### src/rtl/magnetron_ctrl.sv
// magnetron_ctrl
//   Sequences a microwave magnetron through IDLE -> HEAT -> DONE. It counts
//   the cook time down on a 1 Hz tick. It drives one-cycle set/reset pulses
//   into a downstream SR latch that actually switches the magnetron.
//
//   Optional feature macro: PAUSE_RESUME_EN
//     defined   : opening the door while heating enters PAUSE and keeps the
//                 remaining time, so a later start resumes the cook.
//     undefined : opening the door while heating aborts the cook to IDLE.
//                 PAUSE can never be reached in this build.
//
// Ports
//   clk        in   system clock, rising edge
//   rst_n      in   asynchronous active-low reset
//   start      in   start / resume request
//   stop       in   cancel request
//   door_open  in   door sensor level, 1 = open
//   tick       in   one-cycle 1 Hz countdown enable
//   time_in    in   [TW] cook time in seconds, loaded when a cook starts
//   set        out  one-cycle pulse: magnetron on
//   reset      out  one-cycle pulse: magnetron off
//   heating    out  high while in HEAT
//   done       out  high while in DONE
//   remaining  out  [TW] seconds left in the cook
module magnetron_ctrl #(
  parameter int TW = 8
) (
  input  logic          clk,
  input  logic          rst_n,
  input  logic          start,
  input  logic          stop,
  input  logic          door_open,
  input  logic          tick,
  input  logic [TW-1:0] time_in,
  output logic          set,
  output logic          reset,
  output logic          heating,
  output logic          done,
  output logic [TW-1:0] remaining
);

  typedef enum logic [1:0] {IDLE, HEAT, PAUSE, DONE} state_t;

  state_t        state;
  state_t        state_nxt;
  logic [TW-1:0] remaining_nxt;
  logic          set_nxt;
  logic          reset_nxt;
  logic          heating_nxt;
  logic          done_nxt;

  // State register. Every output is also registered here, so each output
  // takes its new value on the same edge as the state transition.
  always_ff @(posedge clk or negedge rst_n) begin
    if (!rst_n) begin
      state     <= IDLE;
      remaining <= '0;
      set       <= 1'b0;
      reset     <= 1'b0;
      heating   <= 1'b0;
      done      <= 1'b0;
    end else begin
      state     <= state_nxt;
      remaining <= remaining_nxt;
      set       <= set_nxt;
      reset     <= reset_nxt;
      heating   <= heating_nxt;
      done      <= done_nxt;
    end
  end

  // Next-state logic. Within HEAT, the door has the highest priority, then
  // stop, then tick. A tick that arrives with one second or less left ends
  // the cook, so the count can never wrap below zero.
  always_comb begin
    state_nxt = state;
    case (state)
      IDLE: begin
        if (start && !door_open && (time_in != '0))
          state_nxt = HEAT;
      end
      HEAT: begin
        if (door_open) begin
`ifdef PAUSE_RESUME_EN
          state_nxt = PAUSE;
`else
          state_nxt = IDLE;
`endif
        end else if (stop) begin
          state_nxt = IDLE;
        end else if (tick && (remaining < TW'(2))) begin
          state_nxt = DONE;
        end
      end
      PAUSE: begin
        if (stop)
          state_nxt = IDLE;
        else if (start && !door_open)
          state_nxt = HEAT;
      end
      DONE: begin
        if (start || stop)
          state_nxt = IDLE;
      end
      default: state_nxt = IDLE;
    endcase
  end

  // Output logic, computed from the transition that is about to happen.
  // The pulses are defined purely as edges of the HEAT state: set marks an
  // entry into HEAT and reset marks an exit from it. The two can therefore
  // never coincide. A PAUSE -> IDLE cancel produces no pulse because the
  // magnetron is already off in PAUSE.
  always_comb begin
    set_nxt       = (state_nxt == HEAT) && (state != HEAT);
    reset_nxt     = (state == HEAT) && (state_nxt != HEAT);
    heating_nxt   = (state_nxt == HEAT);
    done_nxt      = (state_nxt == DONE);
    remaining_nxt = remaining;
    if ((state_nxt == IDLE) || (state_nxt == DONE))
      remaining_nxt = '0;
    else if (state == IDLE)
      remaining_nxt = time_in;
    else if ((state == HEAT) && (state_nxt == HEAT) && tick)
      remaining_nxt = remaining - TW'(1);
  end

endmodule
### config.mk
export PLATFORM = asap7
export DESIGN_NAME = magnetron_ctrl
export DESIGN_NICKNAME = d
export VERILOG_FILES = /design/src/rtl/magnetron_ctrl.sv
export SDC_FILE = /design/constraint.sdc
export NUM_CORES = 1
export LEC_CHECK = 0
export ABC_AREA = 1
export ABC_CLOCK_PERIOD_IN_PS = 630
export BUFFER_PORTS_ARGS = -buffer_cell BUFx2_ASAP7_75t_R
export CORE_ASPECT_RATIO = 2
export CORE_MARGIN = 2
export CORE_UTILIZATION = 50
export CORNER = TC
export CTS_CLUSTER_DIAMETER = 8
export DETAILED_ROUTE_END_ITERATION = 10
export PLACE_DENSITY = 0.74
export SYNTH_ARGS = -nofsm -noshare
export SYNTH_HDL_FRONTEND = slang
export SYNTH_SLANG_ARGS = --single-unit
### constraint.sdc
# times in ps, capacitances in fF
create_clock -name clk -period 630 [get_ports clk]
set_input_delay 126 -clock clk [delete_from_list [all_inputs] [get_ports clk]]
set_output_delay 126 -clock clk [all_outputs]
set_load 0.5 [all_outputs]
==> summary.md, run 1 <==
| Metric | Value |
|---|---|
| Slew HR | `60.48%` |
| Reg clk slew, reported paths | `about 27 ps` |
| Fin Setup TNS | `0 ps` |
| CP max FO | `14` |
| CP bufs+invs | `2` |
| RSZ-0062 raised after global routing | `false` |
| Leakage | `~14 nW` |
| Grt peak-use layer | `M3` |
| Count of cell types in the netlist | `24` |
| Initial Util | `52.40%` |
| Vias in the first global route | `1257` |
| Clock Tree Root | `BUFx2` |
| Pin count of the biggest net entering global routing | `15` |
| Status | `completed` |
| Cell area after synthesis | `17.19 um2` |
| CP required | `656 ps` |
| Tot GR Track Use | `4.211%` |
| Total power | `~69 uW` |
| WL final | `~340 um` |
| Die Width | `approximately 8.1 um` |
| Buffers on Ports | `25` |
| Sequential-to-total area share from yosys stat | `between 30% and 40%` |
| Routed Antenna Nets | `0` |
| Syn-to-layout area delta | `24.51%` |
| Clock Path Buffers | `2` |
| Critical path destination | `remaining[5]` |
| Ys async rst share | `100.0%` |
| CTS resizes | `0` |
| Post-CTS Setup Inserts | `0` |
| Max incr delay on CP | `between 100 and 150 ps` |
| Cells after Synth | `144` |
| Fin crit period | `between 300 and 400 ps` |
| Worst setup path start | `state[1]` |
| PD cells | `around 3200 nW/um2` |
| Endpoints failing hold | `0` |
| First-pass GRT wire length | `between 500 and 600 um` |
| Setup Skew | `~3 ps` |
| Vias | `between 1000 and 1500` |
| Inserted Diodes | `0` |
| Ys Warns | `1` |
| GR Layer Usage M2 | `8.209%` |
| Synthesized flop and latch total | `14` |
| Worst Hold Class | `primary input to asynchronous set/reset pin` |
| Final Cycle Share | `around 53%` |
| Placer congestion estimate | `between 0.5 and 0.6` |
| Worst-skew pair later-pin latency | `around 43 ps` |
| Setup-failing EPs final | `0` |
| Worst setup SP type | `register` |
| R2R cell count | `8` |
| TritonCTS clock tree | `done` |
| H-tree levels | `1` |
| Dominant synthesized flop cell | `DFFASRHQNx1` |
| Crit. path cell count | `8` |
| I/O Pins | `26` |
| RR Startpoint | `state[1]` |
| Wire per inst | `roughly 1.4 um` |
| DRC | `0` |
| Detailed Route Iter0 Violations | `11` |
| Die area | `between 100 and 150 um2` |
| Fraction of layout cells with a size suffix above 1 | `a little over a quarter` |
| Grt M3 use | `between 9 and 10%` |
| CP cell instances | `INVx3 > AOI21x1 > INVx2 > NAND2x2 > AOI21x1 > AOI21x1 > NAND2x1 > NAND2x1` |
| Worst path arrival time | `361 ps` |
| Fin nets | `199` |
| Num rows | `30` |
| CTS buffer count | `3` |
| R2R Setup Slk | `295 ps` |
| Grt ovf | `0` |
| Max-cap viol count | `0` |
| TritonCTS Sinks | `14` |
| Crit Reg-Reg Endpoint | `remaining[5]` |
| CP Capture Type | `register` |
| Vias per cell | `between 5 and 6` |
| Die height | `12.29 um` |
| CP max stage cell | `DFFASRHQNx1` |
| Grt M4 use | `under 10%` |
| Final Slew Violations | `0` |
| Hold-fix buffers, CTS | `0` |
| TritonRoute pass-1 iters | `4` |
| Worst ir drop on vdd | `between 0.0009 and 0.001 V` |
| Worst Path Class, Setup | `register to register` |
| Post-Syn Area per Cell | `around 0.12 um2` |
| Worst Tran Pin Value | `about 130 ps` |
| Max Fclk | `2.985 GHz` |
| Top delay family on crit path | `flip-flops` |
| Most common cell on crit path | `AOI21x1` |
| Hpwl dp | `between 200 and 300 um` |
| Core Area | `~33 um2` |
[power by group]
part           switching (mW)  total, mW  internal (mW)
combinational          0.0159     0.0291         0.0132
clock                 0.00868     0.0189         0.0102
sequential            0.00273     0.0214         0.0186
[registers in the layout, indices dropped and copies added (netlist names)]
name	cells
heating	1
state	2
reset	1
remaining	8
set	1
done	1
[metal layers]
metal	up-vias	wire (um)
M7	-	0
M6	0	0
M5	0	9
M4	12	35
M3	59	170
M2	667	121
M1	512	-
[final cells by class]
cell class / instances / area [um2]
inverters: 26 / 1.225
well taps: 60 / 1.750
clock buffers: 4 / 0.3937
fillers: 202 / 11.40
flip-flops and latches: 14 / 5.307
multi-input cells: 101 / 10.29
tie cells: 14 / 0.6124
repair buffers: 25 / 1.823
[logic make-up after synthesis]
| kind of cell | count (synthesis) | synth area share, % |
|---|---|---|
| XOR/XNOR | 5 | 4.665 |
| AND/OR/NAND/NOR | 67 | 37.32 |
| AO/OA/AOI/OAI | 29 | 17.90 |
| buffers and inverters | 28 | 8.991 |
| other | 1 | 0.2545 |
| flip-flops | 14 | 30.87 |
[worst reg2reg max path, delay by kind of cell, from the launching register on]
| family | cells | stage delay (ps) |
|---|---|---|
| buf+inv | 2 | 50 |
| flops | 1 | 114 |
| simple gates | 3 | 54 |
| compound gates | 3 | 100 |
[worst min-delay path by stage]
| stage | from | to | cells past startpoint |
|---|---|---|---|
| after global routing | rst_n | set | 1 |
| after detailed placement | remaining[7] | remaining[7] | 3 |
| after floorplan | remaining[7] | remaining[7] | 3 |
| after CTS | rst_n | remaining[2] | 1 |
| after global placement | remaining[7] | remaining[7] | 3 |
| final | rst_n | remaining[2] | 1 |
[per-stage QoR]
step	cell area (um2)	setup WS, ps	util [%]	hold WS [ps]	instances
after floorplan	17.76	307.8	-	77.40	157
after global placement	21.01	267.6	64.04	83.94	240
after detailed placement	21.01	264.7	64.04	84.33	240
after CTS	21.40	298.4	65.24	82.96	244
after global routing	21.40	281.7	65.24	82.19	244
final	21.40	295.0	65.24	82.43	244
[cell usage in the layout, fill, tap and decap left out]
master,netlist,layout
NAND2x1,32,32
BUFx2,0,28
INVx1,21,21
NOR2x1,14,14
DFFASRHQNx1,14,14
TIEHIx1,1,14
AOI21x1,10,10
AND3x1,9,9
AO21x1,9,9
OAI21x1,7,7
INVx2,4,4
XOR2x2,4,4
NAND3x1,3,3
NAND2x2,3,3
AO21x2,2,2
AND2x2,2,2
INVx3,1,1
NOR2x2,1,1
OR3x1,1,1
OA21x2,1,1
AND2x6,1,1
AND4x1,1,1
XNOR2x2,1,1
BUFx8,1,1
[synth_stat cells (2+ instances only)]
master	instances	share of area, %
AND3x1	9	4.6
NAND2x2	3	2.5
XOR2x2	4	3.7
DFFASRHQNx1	14	31
AO21x1	9	4.6
AND2x2	2	1.0
INVx1	21	5.3
AOI21x1	10	6.8
NAND2x1	32	16
AO21x2	2	1.2
OAI21x1	7	4.7
NOR2x1	14	7.1
INVx2	4	1.4
NAND3x1	3	2.8
(Power assumes the default switching activity.)
==> run 2: changes to the inputs <==
Settings changed: ABC_CLOCK_PERIOD_IN_PS 630 to 325.
Clock period 630 ps to 325 ps, I/O delays scaled along.
==> run 2 against run 1 <==
Die area is the same. Count of clock-buffer cells in the layout shrank 1. Setup slack lost 270 ps. Core utilization grew 0.80 points. Routed wire length grew 8.9%. Combinational power grew 110%. Clock power grew 34%. Sequential share of layout area shrank 0.30 points. Non-clock buffer count grew 5. Sequential cell count is the same. Via count grew 1.4%. Cell count grew 1.6%.
==> summary.md, run 2 (synthesis results as in run 1) <==
| Metric | Value |
|---|---|
| Post-CTS Setup Inserts | `0 (unchanged)` |
| Tot GR Track Use | `4.620% (was 4.211%)` |
| Core Area | `32.81 um2 (unchanged)` |
| CP Capture Type | `register (unchanged)` |
| R2R Setup Slk | `28 ps (was 295 ps)` |
| Vias in the first global route | `1269 (was 1257)` |
| CTS resizes | `0 (unchanged)` |
| Fin crit period | `297.1 ps (was 335.0 ps)` |
| Routed Antenna Nets | `0 (unchanged)` |
| Endpoints failing hold | `0 (unchanged)` |
| CP max FO | `6 (was 14)` |
| Final Slew Violations | `0 (unchanged)` |
| CP bufs+invs | `2 (unchanged)` |
| Hold-fix buffers, CTS | `0 (unchanged)` |
| Most frequent cells in the layout | `NAND2x1 (32), BUFx2 (28), INVx1 (21) (unchanged)` |
| Worst Path Class, Setup | `register to register (unchanged)` |
| Total power | `125.6 uW (was 69.34 uW)` |
| Worst setup SP type | `register (unchanged)` |
| Placer congestion estimate | `0.5412 (was 0.5214)` |
| Buffers on Ports | `25 (unchanged)` |
| R2R cell count | `10 (was 8)` |
| Hpwl dp | `322.5 um (was 284 um)` |
| Biggest regs | `remaining x8, state x2 (unchanged)` |
| TritonCTS Sinks | `14 (unchanged)` |
| Worst path arrival time | `322 ps (was 361 ps)` |
| Pin count of the biggest net entering global routing | `15 (unchanged)` |
| First-pass GRT wire length | `600 um (was 557 um)` |
| Crit. path cell count | `10 (was 8)` |
| TritonRoute pass-1 iters | `4 (unchanged)` |
| Max Fclk | `3.366 GHz (was 2.985 GHz)` |
| Register name with the most flops | `remaining (unchanged)` |
| Leakage | `14.85 nW (was 14.21 nW)` |
| Wire per inst | `1.480 um (was 1.381 um)` |
| Final Non-Filler Cells | `248 (was 244)` |
| TritonCTS clock tree | `done (unchanged)` |
| Worst ir drop on vdd | `0.001879 V (was 0.0009481 V)` |
| Clock Path Buffers | `2 (unchanged)` |
| Fraction of layout cells with a size suffix above 1 | `28.19% (was 26.63%)` |
| Die area | `100.1 um2 (unchanged)` |
| WL final | `367 um (was 337 um)` |
| Fin nets | `204 (was 199)` |
| Most common cell on crit path | `NAND2x1 (was AOI21x1)` |
| Final Cycle Share | `91.42% (was 53.18%)` |
| RR Startpoint | `state[0] (was state[1])` |
| Vias per cell | `5.109 (was 5.123)` |
| Detailed Route Iter0 Violations | `25 (was 11)` |
| Num rows | `30 (unchanged)` |
| Most common library cell in the layout ignoring fill and taps | `NAND2x1 (unchanged)` |
| RSZ-0062 raised after global routing | `false (unchanged)` |
| Hold slack | `22.02 ps (was 82.43 ps)` |
| Status | `completed (unchanged)` |
| Die Width | `8.146 um (unchanged)` |
| Vias | `1267 (was 1250)` |
| DRC | `0 (unchanged)` |
| Setup Skew | `2.767 ps (was 2.988 ps)` |
| Die height | `12.29 um (unchanged)` |
| Setup-failing EPs final | `0 (unchanged)` |
| CP max stage cell | `DFFASRHQNx1 (unchanged)` |
| CP required | `350 ps (was 656 ps)` |
| H-tree levels | `1 (unchanged)` |
| Initial Util | `52.40% (unchanged)` |
| Worst Tran Pin Value | `70.30 ps (was 126.5 ps)` |
| Worst setup path start | `state[0] (was state[1])` |
| Worst-skew pair later-pin latency | `42 ps (was 43 ps)` |
| Top delay family on crit path | `flip-flops (unchanged)` |
| Crit Reg-Reg Endpoint | `remaining[5] (unchanged)` |
| Max incr delay on CP | `87 ps (was 114 ps)` |
| PD cells | `5796 nW/um2 (was 3240 nW/um2)` |
| Grt ovf | `0 (unchanged)` |
| CTS buffer count | `3 (unchanged)` |
| Final instance area | `21.67 um2 (was 21.40 um2)` |
| Reg clk slew, reported paths | `25 ps (was 27 ps)` |
| CP cell instances | `INVx2 > NOR2x1 > NAND2x1 > INVx1 > AOI21x1 > OAI21x1 > NAND2x1 > AOI21x1 > NAND2x1 > NAND2x1 (was INVx3 > AOI21x1 > INVx2 > NAND2x2 > AOI21x1 > AOI21x1 > NAND2x1 > NAND2x1)` |
| Dpl cells | `245 (was 240)` |
| Clock Tree Root | `BUFx2 (unchanged)` |
| Syn-to-layout area delta | `26.04% (was 24.51%)` |
| Max FFs per register | `8 (unchanged)` |
| Placed cell area | `21.45 um2 (was 21.01 um2)` |
| Inserted Diodes | `0 (unchanged)` |
| Fin Setup TNS | `0 ps (unchanged)` |
| I/O Pins | `26 (unchanged)` |
| Critical path destination | `remaining[5] (unchanged)` |
| Worst Hold Class | `primary input to asynchronous set/reset pin (unchanged)` |
| Max-cap viol count | `0 (unchanged)` |
| Slew HR | `78.03% (was 60.48%)` |
-- run 2: worst reg2reg max path: cells and delay by family, from the launching register on --
kind                   cells  stage delay (ps)
flip-flops                 1               87
buffers and inverters      2               37
AND/OR/NAND/NOR            5               86
AO/OA/AOI/OAI              3               70
-- run 2: layout make-up --
| class | count | area (um2) |
|---|---|---|
| clock buffer | 3 | 0.2187 |
| fill | 202 | 11.14 |
| multi-input combinational | 101 | 10.29 |
| timing repair buffer | 30 | 2.260 |
| inverter | 26 | 1.225 |
| sequential | 14 | 5.307 |
| tie | 14 | 0.6124 |
| tap | 60 | 1.750 |
-- run 2: per-layer routing --
layer  global-route usage (%)  routed length, um  share of wire, %
M6                          0                  0                 0
M5                      1.330                 11               3.0
M2                      8.381                120                33
M4                      2.110                 37                10
M7                          0                  0                 0
M3                      10.39                197                54
-- run 2: how the worst min path moves through the flow --
stage | end | depth (start not counted) | start
finish | remaining[1] | 1 | rst_n
global route | remaining[5] | 1 | rst_n
CTS | remaining[1] | 1 | rst_n
detailed placement | remaining[1] | 1 | rst_n
global placement | remaining[2] | 1 | rst_n
floorplan | done | 0 | rst_n
-- run 2: through the flow --
stage	util [%]	worst slack (ps)
6_report	66.04	27.90
5_1_grt	66.04	17.14
4_1_cts	66.04	28.19
3_5_place_dp	65.38	28.29
3_3_place_gp	65.38	31.61
2_1_floorplan	-	40.67
-- run 2: power breakdown --
group          switching, mW  internal (mW)  total (mW)
combinational         0.0331         0.0270      0.0601
sequential           0.00392         0.0361      0.0401
clock                 0.0158        0.00958      0.0254
total                 0.0529         0.0727       0.126
==> run 3: changes to the inputs <==
Settings changed: REMOVE_ABC_BUFFERS from default to 1.
==> run 3 against run 2 <==
Via count rose by 0.32%. Combinational power is 0.7% lower. Setup slack got worse by 1.6 ps. Sequential share of layout area unchanged. Non-clock buffer count stayed put. First-iteration DRC count unchanged. Die area unchanged. Largest cell class unchanged.
==> summary.md, run 3 (synthesis results as in run 1) <==
| Metric | Value |
|---|---|
| Initial Util | `52.40% (unchanged)` |
| Clock Path Buffers | `2 (unchanged)` |
| M3 wire length | `177 um (was 197 um)` |
| Worst-skew pair later-pin latency | `41 ps (was 42 ps)` |
| M2 WL | `118 um (was 120 um)` |
| Max-cap viol count | `0 (unchanged)` |
| Die height | `12.29 um (unchanged)` |
| Biggest regs | `remaining x8, state x2 (unchanged)` |
| Top delay family on crit path | `simple AND/OR/NAND/NOR gates (was flip-flops)` |
| Worst Hold Class | `primary input to asynchronous set/reset pin (unchanged)` |
| Final Cycle Share | `91.92% (was 91.42%)` |
| Core Area | `32.81 um2 (unchanged)` |
| Worst Path Class, Setup | `register to register (unchanged)` |
| DRC | `0 (unchanged)` |
| Placer congestion estimate | `0.5314 (was 0.5412)` |
| TritonRoute pass-1 iters | `2 (was 4)` |
| Buffers on Ports | `25 (unchanged)` |
| RSZ-0062 raised after global routing | `false (unchanged)` |
| I/O Pins | `26 (unchanged)` |
| Status | `completed (unchanged)` |
| Worst ir drop on vdd | `0.001417 V (was 0.001879 V)` |
| PD cells | `5740 nW/um2 (was 5796 nW/um2)` |
| CP cell instances | `INVx3 > OAI21x1 > NOR2x1 > OAI21x1 > NOR2x1 > NAND2x1 > AOI21x1 > NAND2x1 > NAND2x1 (was INVx2 > NOR2x1 > NAND2x1 > INVx1 > AOI21x1 > OAI21x1 > NAND2x1 > AOI21x1 > NAND2x1 > NAND2x1)` |
| Pin count of the biggest net entering global routing | `15 (unchanged)` |
| Die area | `100.1 um2 (unchanged)` |
| Worst Tran Pin Value | `75.24 ps (was 70.30 ps)` |
| Final Slew Violations | `0 (unchanged)` |
| Num rows | `30 (unchanged)` |
| Max Fclk | `3.347 GHz (was 3.366 GHz)` |
| Detailed Route Iter0 Violations | `25 (unchanged)` |
| Worst setup SP type | `register (unchanged)` |
| Hold-fix buffers, CTS | `0 (unchanged)` |
| Fin nets | `204 (unchanged)` |
| Reg clk slew, reported paths | `25 ps (about the same)` |
| First-pass GRT wire length | `552 um (was 600 um)` |
| Endpoints failing hold | `0 (unchanged)` |
| CP max stage cell | `DFFASRHQNx1 (unchanged)` |
| TritonCTS Sinks | `14 (unchanged)` |
| Max FFs per register | `8 (unchanged)` |
| Fin crit period | `298.7 ps (was 297.1 ps)` |
| Fin Setup TNS | `0 ps (unchanged)` |
| Leakage | `14.85 nW (unchanged)` |
| Most common cell on crit path | `NAND2x1 (unchanged)` |
| H-tree levels | `1 (unchanged)` |
| Hpwl dp | `303.5 um (was 322.5 um)` |
| CP Capture Type | `register (unchanged)` |
| Vias | `1271 (was 1267)` |
| WL final | `341 um (was 367 um)` |
| DP Worst Slack | `27.61 ps (was 28.29 ps)` |
| CP max FO | `7 (was 6)` |
| Clock Tree Root | `BUFx2 (unchanged)` |
| Final WS setup | `26.26 ps (was 27.90 ps)` |
| Setup-failing EPs final | `0 (unchanged)` |
| Register name with the most flops | `remaining (unchanged)` |
| Syn-to-layout area delta | `26.04% (unchanged)` |
| Most frequent cells in the layout | `NAND2x1 (32), BUFx2 (28), INVx1 (21) (unchanged)` |
| CP bufs+invs | `1 (was 2)` |
| Grt ovf | `0 (unchanged)` |
| Routed Antenna Nets | `0 (unchanged)` |
| Slew HR | `76.49% (was 78.03%)` |
| CTS buffer count | `3 (unchanged)` |
| Vias per cell | `5.125 (was 5.109)` |
| Vias in the first global route | `1232 (was 1269)` |
| Total of fill cells in the finished design | `217 (was 202)` |
| Die Width | `8.146 um (unchanged)` |
| Setup Skew | `3.380 ps (was 2.767 ps)` |
| Fraction of layout cells with a size suffix above 1 | `28.19% (unchanged)` |
| CTS resizes | `0 (unchanged)` |
| Post-CTS Setup Inserts | `0 (unchanged)` |
| Tot GR Track Use | `4.168% (was 4.620%)` |
| CP required | `350 ps (about the same)` |
| Most common library cell in the layout ignoring fill and taps | `NAND2x1 (unchanged)` |
| DR WL M4 | `35 um (was 37 um)` |
| TritonCTS clock tree | `done (unchanged)` |
| Inserted Diodes | `0 (unchanged)` |
| Worst path arrival time | `323 ps (was 322 ps)` |
| Wire per inst | `1.375 um (was 1.480 um)` |
| Max incr delay on CP | `91 ps (was 87 ps)` |
-- run 3: worst paths after layout --
| path | startpoint | to | slack (ps) | cells after the start |
|---|---|---|---|---|
| min | rst_n | remaining[6] | 23 | 1 |
| max in group asynchronous | rst_n | state[0] | 281 | 1 |
| max | state[1] | remaining[1] | 26 | 9 |
| max reg2reg | state[1] | remaining[1] | 26 | 9 |
| min reg2reg | remaining[7] | remaining[7] | 81 | 3 |
| min in group clk | stop | state[1] | 60 | 4 |
-- run 3: worst register-to-register path: stages, from the launching register on --
cell and delay, ps:
DFFASRHQNx1 91, INVx3 30, OAI21x1 18, NOR2x1 14
OAI21x1 12, NOR2x1 23, NAND2x1 21, AOI21x1 38
NAND2x1 20, NAND2x1 17
-- run 3: final cells by class --
cell class / count / area [um2] / share of cell area [%]
clock buffers: 3 / 0.2187 / 1.009
repair buffers: 30 / 2.260 / 10.43
flip-flops and latches: 14 / 5.307 / 24.50
tie cells: 14 / 0.6124 / 2.826
well taps: 60 / 1.750 / 8.075
multi-input cells: 101 / 10.29 / 47.51
inverters: 26 / 1.225 / 5.653
-- run 3: metrics by stage --
| step | power [mW] | hold slack (ps) | cell area, um2 | std cells | utilization, % |
|---|---|---|---|---|---|
| 4_1_cts | 0.1253 | 23.49 | 21.67 | 248 | 66.04 |
| 6_report | 0.1244 | 22.85 | 21.67 | 248 | 66.04 |
| 5_1_grt | 0.1302 | 22.72 | 21.67 | 248 | 66.04 |
| 2_1_floorplan | 0.08639 | 43.84 | 17.44 | 155 | - |
| 3_3_place_gp | 0.1005 | 73.56 | 21.45 | 245 | 65.38 |
| 3_5_place_dp | 0.1010 | 73.53 | 21.45 | 245 | 65.38 |
-- run 3: power by group --
group	internal [mW]	switching, mW
Clock	0.00958	0.0151
Combinational	0.0270	0.0327
Sequential	0.0361	0.00384
-- run 3: layer usage --
metal | GRT usage, % | up-vias | part of all wire [%]
M7 | 0 | - | 0
M6 | 0 | 0 | 0
M4 | 1.745 | 11 | 10
M5 | 1.169 | 0 | 2.6
M1 | - | 521 | -
M3 | 9.151 | 64 | 52
M2 | 7.984 | 675 | 35
